$ cat src/rtl/cache_read_arbiter.sv
// Two-requester (icache/dcache) read arbiter in front of a single burst memory port.
// One burst outstanding at a time; ties resolved round-robin against the last winner.
module cache_read_arbiter (
   input  logic        clk,
   input  logic        rst,

   input  logic [31:0] rq0_araddr,
   input  logic [3:0]  rq0_arlen,
   input  logic        rq0_arvalid,
   output logic        rq0_arready,
   output logic [31:0] rq0_rdata,
   output logic        rq0_rvalid,
   output logic        rq0_rlast,
   input  logic        rq0_rready,

   input  logic [31:0] rq1_araddr,
   input  logic [3:0]  rq1_arlen,
   input  logic        rq1_arvalid,
   output logic        rq1_arready,
   output logic [31:0] rq1_rdata,
   output logic        rq1_rvalid,
   output logic        rq1_rlast,
   input  logic        rq1_rready,

   output logic [31:0] m_araddr,
   output logic [3:0]  m_arlen,
   output logic        m_arvalid,
   input  logic        m_arready,
   input  logic [31:0] m_rdata,
   input  logic        m_rvalid,
   input  logic        m_rlast,
   output logic        m_rready,

   output logic        busy,
   output logic        len_err
);

   typedef enum logic [1:0] {
      IDLE = 2'd0,
      ADDR = 2'd1,
      DATA = 2'd2
   } state_t;

   state_t      r_state, w_state_next;
   logic        r_grant, w_grant_next;
   logic        r_last_grant, w_last_grant_next;
   logic [31:0] r_addr, w_addr_next;
   logic [3:0]  r_len, w_len_next;
   logic [3:0]  r_beat, w_beat_next;
   logic        r_len_err, w_len_err_next;

   logic [1:0][31:0] w_araddr;
   logic [1:0][3:0]  w_arlen;
   logic [1:0]       w_arvalid;
   logic [1:0]       w_rready;
   logic [1:0]       w_arready;
   logic [1:0]       w_rvalid;
   logic [1:0]       w_rlast;
   logic             w_sel;
   logic             w_m_arvalid;
   logic             w_m_rready;

   assign w_araddr  = {rq1_araddr, rq0_araddr};
   assign w_arlen   = {rq1_arlen, rq0_arlen};
   assign w_arvalid = {rq1_arvalid, rq0_arvalid};
   assign w_rready  = {rq1_rready, rq0_rready};

   // A lone requester always wins; on a tie the one not served last goes first.
   assign w_sel = (&w_arvalid) ? ~r_last_grant : w_arvalid[1];

   always_ff @(posedge clk) begin
      if (rst) begin
         r_state      <= IDLE;
         r_grant      <= 1'b0;
         r_last_grant <= 1'b1;
         r_addr       <= 32'd0;
         r_len        <= 4'd0;
         r_beat       <= 4'd0;
         r_len_err    <= 1'b0;
      end else begin
         r_state      <= w_state_next;
         r_grant      <= w_grant_next;
         r_last_grant <= w_last_grant_next;
         r_addr       <= w_addr_next;
         r_len        <= w_len_next;
         r_beat       <= w_beat_next;
         r_len_err    <= w_len_err_next;
      end
   end

   always_comb begin
      w_state_next      = r_state;
      w_grant_next      = r_grant;
      w_last_grant_next = r_last_grant;
      w_addr_next       = r_addr;
      w_len_next        = r_len;
      w_beat_next       = r_beat;
      w_len_err_next    = 1'b0;
      w_m_arvalid       = 1'b0;
      w_m_rready        = 1'b0;
      unique case (r_state)
         IDLE: begin
            if (|w_arvalid) begin
               w_grant_next = w_sel;
               w_addr_next  = w_araddr[w_sel];
               w_len_next   = w_arlen[w_sel];
               w_state_next = ADDR;
            end
         end
         ADDR: begin
            w_m_arvalid = 1'b1;
            if (m_arready) begin
               w_beat_next  = 4'd0;
               w_state_next = DATA;
            end
         end
         DATA: begin
            w_m_rready = w_rready[r_grant];
            if (m_rvalid && w_m_rready) begin
               w_beat_next = r_beat + 4'd1;
               // Burst length is set by the memory's rlast; a disagreement is only flagged.
               if (m_rlast) begin
                  w_len_err_next    = (r_beat != r_len);
                  w_last_grant_next = r_grant;
                  w_state_next      = IDLE;
               end
            end
         end
         default: begin
            w_state_next = IDLE;
         end
      endcase
   end

   genvar gi;
   generate
      for (gi = 0; gi < 2; gi++) begin : g_req
         logic w_is_grant;
         assign w_is_grant    = (r_grant == 1'(gi));
         assign w_arready[gi] = (r_state == ADDR) && m_arready && w_is_grant;
         assign w_rvalid[gi]  = (r_state == DATA) && m_rvalid && w_is_grant;
         assign w_rlast[gi]   = (r_state == DATA) && m_rlast && w_is_grant;
      end
   endgenerate

   assign rq0_arready = w_arready[0];
   assign rq1_arready = w_arready[1];
   assign rq0_rvalid  = w_rvalid[0];
   assign rq1_rvalid  = w_rvalid[1];
   assign rq0_rlast   = w_rlast[0];
   assign rq1_rlast   = w_rlast[1];
   assign rq0_rdata   = m_rdata;
   assign rq1_rdata   = m_rdata;

   assign m_arvalid = w_m_arvalid;
   assign m_araddr  = w_m_arvalid ? r_addr : 32'd0;
   assign m_arlen   = w_m_arvalid ? r_len : 4'd0;
   assign m_rready  = w_m_rready;

   assign busy    = (r_state != IDLE);
   assign len_err = r_len_err;

endmodule
$ cat config.mk
export PLATFORM = asap7
export DESIGN_NAME = cache_read_arbiter
export DESIGN_NICKNAME = d
export VERILOG_FILES = /design/src/rtl/cache_read_arbiter.sv
export SDC_FILE = /design/constraint.sdc
export NUM_CORES = 1
export LEC_CHECK = 0
export BUFFER_PORTS_ARGS = -buffer_cell BUFx4_ASAP7_75t_R
export CAP_MARGIN = 5
export CORE_MARGIN = 1
export CORE_UTILIZATION = 45
export CORNER = TC
export DETAILED_ROUTE_END_ITERATION = 10
export PLACE_DENSITY = 0.82
export SLEW_MARGIN = 20
export SYNTH_ARGS = -nofsm -noshare
export SYNTH_HDL_FRONTEND = slang
export SYNTH_SLANG_ARGS = --single-unit
$ cat constraint.sdc
# times in ps, capacitances in fF
create_clock -name clk -period 330 [get_ports clk]
set_clock_uncertainty 15 [all_clocks]
set_input_delay 49.5 -clock clk [delete_from_list [all_inputs] [get_ports clk]]
set_output_delay 49.5 -clock clk [all_outputs]
set_load 1 [all_outputs]
==> results of run 1 <==
==> kinds of logic after synthesis <==
group                  Yosys count
AND/OR/NAND/NOR                106
XOR/XNOR                         4
flip-flops                      45
AO/OA/AOI/OAI                  123
buffers and inverters          108
==> routing by layer <==
layer / GRT usage (%) / vias up / routed length [um]
M6: 0.775 / 0 / 6
M3: 15.6 / 244 / 451
M2: 18.1 / 1856 / 374
M7: 0 / - / 0
M5: 3.70 / 39 / 70
M4: 3.29 / 118 / 109
M1: - / 1385 / -
==> metrics by stage <==
step                utilization (%)  cells  total power [W]  setup WS (ps)  cell area (um^2)
global placement               55.6    500         0.000355           48.2              53.7
global route                   56.7    512         0.000443          0.537              54.7
floorplan                         -    386         0.000325           72.2              45.1
finish                         56.7    512         0.000428           10.4              54.7
CTS                            56.6    511         0.000430           1.54              54.6
detailed placement             55.6    500         0.000356           40.0              53.7
==> critical path: stages (launching register included) <==
cell and delay, ps:
DFFHQNx2 81, INVx2 21, AND3x1 46, AND2x2 29
BUFx4 23
==> layout by cell type (no fill, tap or decap), types with 2 or more instances in the layout <==
cell,count
BUFx4f,2
NAND2x1,37
AND5x1,2
OR3x1,3
INVx2,2
AO21x1,36
DFFHQNx1,44
INVx1,13
AND3x1,7
AND2x2,9
XOR2x2,4
NOR2x1,40
OR4x1,2
OA21x2,3
BUFx3,8
BUFx2,7
BUFx6f,3
AO31x2,2
AOI21x1,2
OA211x2,75
OAI21x1,2
BUFx4,126
==> cell type report <==
| type | count | area (um^2) |
|---|---|---|
| timing repair buffer | 139 | 14.2 |
| tap | 72 | 2.10 |
| clock buffer | 7 | 0.554 |
| clock inverter | 1 | 0.0729 |
| sequential | 45 | 13.1 |
| inverter | 15 | 0.685 |
| multi-input combinational | 233 | 24.0 |
| fill | 507 | 41.8 |
==> Yosys cell counts (all sizes together) <==
master / instances
AND2: 10
AND3: 7
AND4: 1
AND5: 3
AO21: 37
AO221: 1
AO31: 2
AOI21: 2
AOI211: 1
BUF: 93
DFFHQN: 45
INV: 15
NAND2: 38
NAND3: 1
NOR2: 40
OA21: 3
OA211: 75
OAI21: 2
OR3: 4
OR4: 2
XOR2: 4
==> repair_timing <==
action                                  in CTS  in global routing
endpoints found under the hold margin        1                  0
hold buffers                                 1                  0
endpoints found under the setup margin      38                 25
resized for setup                            2                  2
setup buffers                                2                  1
==> worst max path at each step <==
stage               slack [ps]            to  cells after the start                     from
finish                      10    rq1_rvalid                      4  r_state[1]$_SDFFE_PP0P_
CTS                          2   m_araddr[6]                      4  r_state[1]$_SDFFE_PP0P_
floorplan                   72  m_araddr[10]                      4  r_state[0]$_SDFFE_PP0P_
global placement            48   m_araddr[9]                      5  r_state[0]$_SDFFE_PP0P_
global route               0.5   m_araddr[6]                      5  r_state[0]$_SDFFE_PP0P_
detailed placement          40   m_araddr[6]                      5  r_state[0]$_SDFFE_PP0P_
==> where the power goes <==
part | internal (W) | switching (W) | total, W | leakage (nW)
clock network | 0.0000252 | 0.0000513 | 0.0000765 | 0.622
registers | 0.000185 | 0.0000166 | 0.000202 | 10.2
logic | 0.0000861 | 0.0000632 | 0.000149 | 41.9
total | 0.000297 | 0.000131 | 0.000428 | 52.7
==> state kept, by name (all words and copies together) (netlist names) <==
register	flops
r_addr	32
r_beat	4
r_len	4
r_state	2
g_req.w_is_grant	1
len_err	1
r_last_grant	1
==> summary.txt, run 1 <==
Worst hold path
  – WHS Endpoint: r_state[1]$_SDFFE_PP0P_
  – Hold crit path type: input pin to flop
  – WHS Path Cells: 3
  – Worst Min Path Start: rst

Logic synthesis
  – Post-synthesis cell count: 386
  – Share of the synthesized area in the top cell type: 29.1%
  – Main combinational cell family by area after synthesis: compound AO/OA/AOI/OAI gates
  – Simple-Gate Fraction of Synth Area: 21.7%
  – Xor/xnor share of the synthesized area: 1.42%
  – Yosys cell types: 28
  – Area leader, netlist: DFFHQNx1
  – Ys Warns: 1
  – Post-synthesis compound-gate area fraction: 30.1%
  – Synthesis-stage register bit count: 45
  – Synthesized area per cell: 0.117 um^2
  – Area contributors post-synth: DFFHQNx1 29%, OA211x2 19%, BUFx2 13%
  – Synthesized Nets: 499
  – Adder-cell share of the synthesized area: 0%
  – Sequential area share after synthesis: 29.1%
  – Syn Std Cell Area: 45.1 um^2

Power
  – PwrDens: 7820 nW/um^2
  – IR Drop Worst-Case VDD: 2.58 mV
  – Leak Pwr: 52.7 nW

Drt
  – Via count: 3,642
  – Vias per std cell: 7.11
  – Post-route ant nets: 0
  – DR iter-0 viols: 72
  – Post-Route WL: 1.01 mm
  – DRC viols: 0
  – Wire per inst: 1.98 um
  – DR pass1 iterations: 4

Outcome
  – Status: finished, final reports clean

STA
  – Unrepaired setup endpoints after global routing: no
  – Worst Hold Slack: 5.31 ps
  – Final Hold Fails: 0
  – Highest clock rate: 3130 MHz
  – Least-Margin Pin Slew: 97.7 ps
  – Max_slew headroom: 69.5%
  – Final setup fails: 0
  – Crit share post-route: 96.9%
  – Fin Setup TNS: 0 ps
  – Max Slew Vio Count: 0
  – Fin crit period: 320 ps

Placed design
  – Post-DP HPWL: 756 um
  – Placer Congestion: 0.565
  – Number of I/O port buffers: 126

Global routing
  – Vias in the first global route: 3,485
  – GRT Overall Usage: 8.36%
  – First-pass GRT wire length: 1.63 mm
  – Largest net degree at the start of global routing: 57
  – GRT overflow: 0

Clock network
  – CTS max path bufs: 2
  – Root buf cell: BUFx2
  – CTS tree: built
  – CTS sink cnt: 45
  – Worst-path clk slew: 39 ps
  – H-tree Lvls: 2
  – CTS buffer count: 5
  – Worst-Skew Late Latency: 54 ps

Floorplanning
  – Core area: 96.6 um^2
  – Die W: 12.0 um
  – Initial core utilization: 46.7%
  – Rows: 36
  – Die area: 144 um^2
  – # IOs: 223
  – Die H: 12.0 um

Cells and area
  – Fin nets: 552
  – P&R area growth vs syn: 21.4%
  – Share of cells above drive strength 1: 56.6%
  – Ant. Diodes: 0

Critical path
  – R2R cell count: 5
  – Worst r2r src: r_state[1]$_SDFFE_PP0P_
  – CP arrival: 255 ps
  – CP startpoint kind: flop
  – Capture point of the worst reg-to-reg path: r_addr[27]$_SDFFE_PP0P_
  – CP Capture Type: output pin
  – Register-to-Register Setup Slack: 58 ps
  – Required @ worst endpoint: 266 ps
  – CP max FO: 5
  – Critical path class: flop to output pin

Job
  – Max Cap Violations: 0
(Power assumes the default switching activity.)
==> inputs of run 2 (changes only) <==
--- a/config.mk
+++ b/config.mk
@@ -5,13 +5,14 @@
 export SDC_FILE = /design/constraint.sdc
 export NUM_CORES = 1
 export LEC_CHECK = 0
+export ABC_AREA = 1
 export BUFFER_PORTS_ARGS = -buffer_cell BUFx4_ASAP7_75t_R
 export CAP_MARGIN = 5
-export CORE_MARGIN = 1
-export CORE_UTILIZATION = 45
+export CORE_MARGIN = 0.5
+export CORE_UTILIZATION = 47
 export CORNER = TC
 export DETAILED_ROUTE_END_ITERATION = 10
-export PLACE_DENSITY = 0.82
+export PLACE_DENSITY = 0.88
 export SLEW_MARGIN = 20
 export SYNTH_ARGS = -nofsm -noshare
 export SYNTH_HDL_FRONTEND = slang
==> run 2 against run 1 <==
Compared with the run above:
- flip-flop and latch count unchanged
- area after synthesis rose by 12%
- clock power about the same
- cell count up 17%
- synthesized cell count up 23%
- fmax increased by 0.35%
- power is 2.3% higher
- combinational power grew 11%
- critical path depth did not move
- worst setup slack improved by 1.1 ps
- sequential power fell by 3%
==> summary.txt, run 2 <==
Outcome
  – Status: finished, final reports clean

Critical path
  – CP peak stage delay: 79 ps
  – Critical path class: flop to output pin
  – Worst r2r src: r_state[1]$_SDFFE_PP0P_
  – Capture point of the worst reg-to-reg path: r_addr[17]$_SDFFE_PP0P_
  – CP max FO: 37
  – CP Capture Type: output pin
  – R2R cell count: 6
  – CP Cell Sequence: NAND2x2 -> BUFx10 -> NOR2x1 -> BUFx4
  – Slowest CP cell: DFFHQNx2
  – Register-to-Register Setup Slack: 61 ps
  – Critical path origin: r_state[1]$_SDFFE_PP0P_
  – Critical Path End: m_araddr[25]
  – Required @ worst endpoint: 266 ps
  – CP arrival: 254 ps
  – CP startpoint kind: flop

Floorplanning
  – Rows: 38
  – # IOs: 223
  – Die W: 11.3 um
  – Die area: 129 um^2
  – Core area: 105 um^2
  – Die H: 11.3 um
  – Initial core utilization: 47.8%

Global routing
  – First-pass GRT wire length: 1.58 mm
  – GRT Overall Usage: 9.39%
  – Vias in the first global route: 3,798
  – Largest net degree at the start of global routing: 45
  – GRT overflow: 0

Clock network
  – CTS sink cnt: 45
  – CTS buffer count: 5
  – CTS tree: built
  – Root buf cell: BUFx2
  – H-tree Lvls: 2
  – Worst-Skew Late Latency: 55 ps
  – CTS max path bufs: 2
  – Worst-path clk slew: 41 ps

Cells and area
  – Final std cells w/o fill: 599
  – Max FFs per register: 32
  – Ant. Diodes: 0
  – Final core utilization: 56.7%
  – Share of cells above drive strength 1: 42.6%
  – Fin nets: 635
  – P&R area growth vs syn: 18.5%
  – Largest reg by FF count: r_addr
  – Highest-count cells in the layout ignoring fill and taps: 126 x BUFx4, 72 x INVx1, 54 x NOR2x1
  – Top flop regs: r_addr (32), r_beat (4), r_len (4)
  – Commonest non-fill, non-tap cell in the layout: BUFx4

Logic synthesis
  – Ys Warns: 1
  – Share of the synthesized area in the top cell type: 26.1%
  – Synthesized Nets: 587
  – Area contributors post-synth: DFFHQNx1 26%, BUFx2 12%, OA21x2 10%
  – Syn Std Cell Area: 50.3 um^2
  – Synth top cells by count: 83 x BUFx2, 72 x INVx1, 54 x NOR2x1
  – Yosys cell types: 25
  – Synthesized area per cell: 0.106 um^2
  – Top-count cell post-synth: BUFx2
  – Area leader, netlist: DFFHQNx1
  – Post-synthesis cell count: 474
  – Sequential area share after synthesis: 26.1%
  – Synthesis-stage register bit count: 45
  – Synth async-reset ratio: 0%
  – Ys flop type: DFFHQNx1

STA
  – Least-Margin Pin Slew: 83.3 ps
  – Final Hold Fails: 0
  – Max Slew Vio Count: 0
  – Fin Setup TNS: 0 ps
  – Max_slew headroom: 74.0%
  – Unrepaired setup endpoints after global routing: no
  – Fin crit period: 319 ps
  – Crit share post-route: 96.5%
  – Highest clock rate: 3140 MHz
  – Final setup fails: 0

Power
  – PwrDens: 7340 nW/um^2
  – IR Drop Worst-Case VDD: 2.16 mV
  – Leak Pwr: 55.4 nW

Placed design
  – Number of I/O port buffers: 126
  – Cells after DPL: 590
  – Placer Congestion: 0.538
  – Post-DP HPWL: 731 um

Job
  – Max Cap Violations: 0

Drt
  – Via count: 3,722
  – DR pass1 iterations: 2
  – Post-Route WL: 948 um
  – DRC viols: 0
  – Post-route ant nets: 0
  – Vias per std cell: 6.21
  – DR iter-0 viols: 64
  – Wire per inst: 1.58 um

Worst hold path
  – Hold crit path type: input pin to flop
==> run 2: final cells by class <==
cell class / count / area [um^2]
clock buffers: 7 / 0.554
clock inverters: 1 / 0.0729
fillers: 572 / 45.6
inverters: 75 / 3.34
multi-input cells: 260 / 26.4
flip-flops and latches: 45 / 13.2
well taps: 76 / 2.22
repair buffers: 135 / 13.9
==> run 2: critical path: cells and delay by family (launching register included) <==
| family | cells | cell delay [ps] |
|---|---|---|
| AND/OR/NAND/NOR | 2 | 40 |
| buffers and inverters | 2 | 65 |
| flip-flops | 1 | 79 |
==> run 2: logic make-up (layout without fill, tap and decap cells) <==
family | count (synthesis) | after routing | share of synthesized area [%]
compound gates | 125 | 125 | 27.5
xor+xnor | 4 | 4 | 1.27
buf+inv | 169 | 218 | 21.4
flops | 45 | 45 | 26.1
simple gates | 131 | 131 | 23.8
==> run 2: metal layers <==
metal  GRT usage (%)  wire length [um]  share of wire, %  vias to the layer above
M1                 -                 -                 -                     1515
M2              19.7               331                35                     1812
M3              19.1               450                47                      218
M4              3.57               101                11                      163
M5              3.22                63               6.6                       14
M6             0.210                 1              0.11                        0
M7                 0                 0                 0                        -
==> run 2: worst min-delay path by stage <==
stage | from | end | cells past startpoint
after global placement | r_last_grant$_SDFFE_PP1P_ | r_last_grant$_SDFFE_PP1P_ | 3
after CTS | rst | r_beat[2]$_SDFFE_PP0P_ | 2
after floorplan | r_last_grant$_SDFFE_PP1P_ | r_last_grant$_SDFFE_PP1P_ | 3
after detailed placement | r_last_grant$_SDFFE_PP1P_ | r_last_grant$_SDFFE_PP1P_ | 3
final | rst | r_beat[1]$_SDFFE_PP0P_ | 2
after global routing | rst | r_beat[2]$_SDFFE_PP0P_ | 2
==> run 2: per-stage QoR <==
step / total power, W / worst slack (ps) / hold slack, ps / instance area (um^2)
after floorplan: 0.000340 / 74.0 / 51.0 / 50.3
after global placement: 0.000367 / 54.6 / 52.8 / 58.9
after detailed placement: 0.000369 / 52.2 / 53.6 / 58.9
after CTS: 0.000439 / 1.99 / 7.37 / 59.5
after global routing: 0.000453 / 0.338 / 5.34 / 59.7
final: 0.000438 / 11.5 / 6.89 / 59.7
==> run 2: repair_timing <==
| item | in CTS | in global routing |
|---|---|---|
| setup endpoints to repair | 0 | 19 |
| gates resized for setup | 0 | 2 |
| setup buffers | 0 | 1 |
| hold buffers | 0 | 0 |
==> run 2: where the power goes <==
part,switching [W],internal [W],total (W)
sequential,0.0000125,0.000183,0.000195
combinational,0.0000794,0.0000862,0.000166
clock,0.0000514,0.0000252,0.0000766
==> inputs of run 3 (changes only) <==
--- a/config.mk
+++ b/config.mk
@@ -13,7 +13,7 @@
 export CORNER = TC
 export DETAILED_ROUTE_END_ITERATION = 10
 export PLACE_DENSITY = 0.88
-export SLEW_MARGIN = 20
+export SLEW_MARGIN = 30
 export SYNTH_ARGS = -nofsm -noshare
 export SYNTH_HDL_FRONTEND = slang
 export SYNTH_SLANG_ARGS = --single-unit
==> constraint.sdc (replaced) <==
# times in ps, capacitances in fF
create_clock -name clk -period 330 [get_ports clk]
set_clock_uncertainty 15 [all_clocks]
set_input_delay 66 -clock clk [delete_from_list [all_inputs] [get_ports clk]]
set_output_delay 66 -clock clk [all_outputs]
set_load 1 [all_outputs]
==> run 3 against run 2 <==
Compared with the run above:
- sequential share of layout area decreased by 0.78 points
- first-iteration DRC count fell by 14%
- utilization increased by 2.1 points
- global-route usage about the same
- highest routed layer unchanged
==> summary.txt, run 3 (synthesized netlist as in run 2, its figures left out) <==
Clock network
  – CTS tree: built
  – Worst-Skew Late Latency: 57 ps
  – Hold buffers post-CTS: 0
  – CTS buffer count: 5
  – Root buf cell: BUFx2
  – CTS sink cnt: 45
  – Worst-path clk slew: 48 ps
  – CTS max path bufs: 2
  – H-tree Lvls: 2

STA
  – Final Hold Fails: 0
  – Max Slew Vio Count: 0
  – Crit share post-route: 98.5%
  – Worst Hold Slack: 28.3 ps
  – Fin crit period: 325 ps
  – Least-Margin Pin Slew: 101 ps
  – Max_slew headroom: 68.6%
  – Final setup fails: 0
  – Highest clock rate: 3080 MHz
  – Unrepaired setup endpoints after global routing: yes

Drt
  – Post-route ant nets: 0
  – Vias per std cell: 6.29
  – DRC viols: 0
  – Via count: 3,841
  – DR pass1 iterations: 3
  – Wire per inst: 1.60 um
  – DR iter-0 viols: 55
  – Post-Route WL: 980 um

Critical path
  – Register-to-Register Setup Slack: 47 ps
  – Critical path class: flop to output pin
  – CP arrival: 244 ps
  – Slowest CP cell: DFFHQNx2
  – CP Cell Sequence: BUFx3 -> NAND2x2 -> INVx2 -> AND3x1 -> BUFx4
  – CP Capture Type: output pin
  – Worst r2r src: r_state[1]$_SDFFE_PP0P_
  – R2R cell count: 6
  – Capture point of the worst reg-to-reg path: r_addr[16]$_SDFFE_PP0P_
  – CP max FO: 6
  – Required @ worst endpoint: 249 ps
  – CP peak stage delay: 79 ps
  – CP startpoint kind: flop

Placed design
  – Placed cell areas: 59.2 um^2
  – Number of I/O port buffers: 126
  – Cells after DPL: 592
  – Placer Congestion: 0.542
  – Post-DP HPWL: 756 um

Power
  – Switching power: 0.000150 W
  – Switch share: 30.2%
  – IR Drop Worst-Case VDD: 3.18 mV
  – PwrDens: 8040 nW/um^2
  – Logic gate share of total power: 35.2%
  – Clock share of power: 25.3%
  – Leak Pwr: 59.5 nW
  – Sequential share of power: 39.4%
  – Internal power: 0.000347 W

Worst hold path
  – Hold crit path type: input pin to flop
  – WHS Endpoint: r_addr[27]$_SDFFE_PP0P_
  – WHS Path Cells: 3
  – Worst Min Path Start: rq1_araddr[27]

Cells and area
  – Share of cells above drive strength 1: 44.5%
  – Largest reg by FF count: r_addr
  – Ant. Diodes: 0
  – Number of fill cells: 542
  – Highest-count cells in the layout ignoring fill and taps: 121 x BUFx4, 71 x INVx1, 53 x NOR2x1
  – Fin nets: 647
  – Non-Filler Cell Area, Final: 61.9 um^2
  – Final core utilization: 58.8%
  – Commonest non-fill, non-tap cell in the layout: BUFx4
  – P&R area growth vs syn: 23.0%
  – Top flop regs: r_addr (32), r_beat (4), r_len (4)
  – Final std cells w/o fill: 611
  – Max FFs per register: 32

Floorplanning
  – Die area: 129 um^2
  – # IOs: 223
  – Core area: 105 um^2
  – Die H: 11.3 um
  – Rows: 38
  – Die W: 11.3 um
  – Initial core utilization: 47.8%

Outcome
  – Status: finished, final reports clean

Global routing
  – Largest net degree at the start of global routing: 36
  – GRT overflow: 0
  – GRT Overall Usage: 9.40%
  – First-pass GRT wire length: 1.58 mm
  – Vias in the first global route: 3,800

Job
  – Max Cap Violations: 0
## run 3: cell types whose count changed in the layout (fill, tap and decap cells not counted), sizes merged
cell / before / now
BUF: 142 / 155
INV: 76 / 75
## run 3: per-stage QoR
step                setup TNS [ps]  total power [W]  worst slack, ps
CTS                          -92.3         0.000494            -6.36
global placement                 0         0.000368             21.4
detailed placement               0         0.000370             19.5
floorplan                        0         0.000340             57.5
finish                           0         0.000498             4.92
global route                 -82.0         0.000513            -5.92
## run 3: metal layers
| layer | up-vias | share of wire, % | routed length [um] | GRT usage, % |
|---|---|---|---|---|
| M7 | - | 0 | 0 | 0 |
| M6 | 0 | 0.10 | 1 | 0.210 |
| M5 | 17 | 5.4 | 53 | 3.12 |
| M4 | 160 | 9.5 | 93 | 2.86 |
| M3 | 220 | 49 | 476 | 19.3 |
| M2 | 1905 | 36 | 354 | 20.3 |
| M1 | 1539 | - | - | - |
## run 3: how the worst max path moves through the flow
stage,end,slack (ps),depth (start not counted),startpoint
floorplan,m_araddr[0],58,4,r_state[0]$_SDFFE_PP0P_
global placement,g_req[1].w_is_grant$_SDFFE_PP0P_,21,5,rq1_arvalid
detailed placement,g_req[1].w_is_grant$_SDFFE_PP0P_,20,5,rq1_arvalid
CTS,m_araddr[29],-6,5,r_state[0]$_SDFFE_PP0P_
global route,rq1_arready,-6,5,r_state[0]$_SDFFE_PP0P_
finish,rq0_rlast,5,5,r_state[0]$_SDFFE_PP0P_
## run 3: power groups by stage
stage          logic [W]  registers, W  clock network, W
2_1_floorplan   0.000138      0.000202                 0
3_5_place_dp    0.000167      0.000204                 0
5_1_grt         0.000184      0.000197          0.000131
4_1_cts         0.000170      0.000197          0.000127
6_report        0.000175      0.000196          0.000126
3_3_place_gp    0.000164      0.000204                 0
## run 3: cell type report
type                       instances  area [um^2]  area share (%)
tap                               76         2.22            3.58
inverter                          75         3.35            5.42
multi-input combinational        260         26.5            42.8
clock buffer                       8         1.21            1.95
sequential                        45         13.2            21.3
timing repair buffer             147         15.5            25.0
## run 3: critical path, delay by kind of cell (launching register included)
kind	cells	cell delay, ps
buffers and inverters	3	71
DFF	1	79
and+or+nand+nor	2	38
## run 3: repair_timing
action | 4_1_cts | 5_1_grt
pin swaps | 1 | 2
endpoints found under the setup margin | 41 | 41
resized for setup | 7 | 10
setup buffers | 3 | 7
gates cloned | 0 | 1
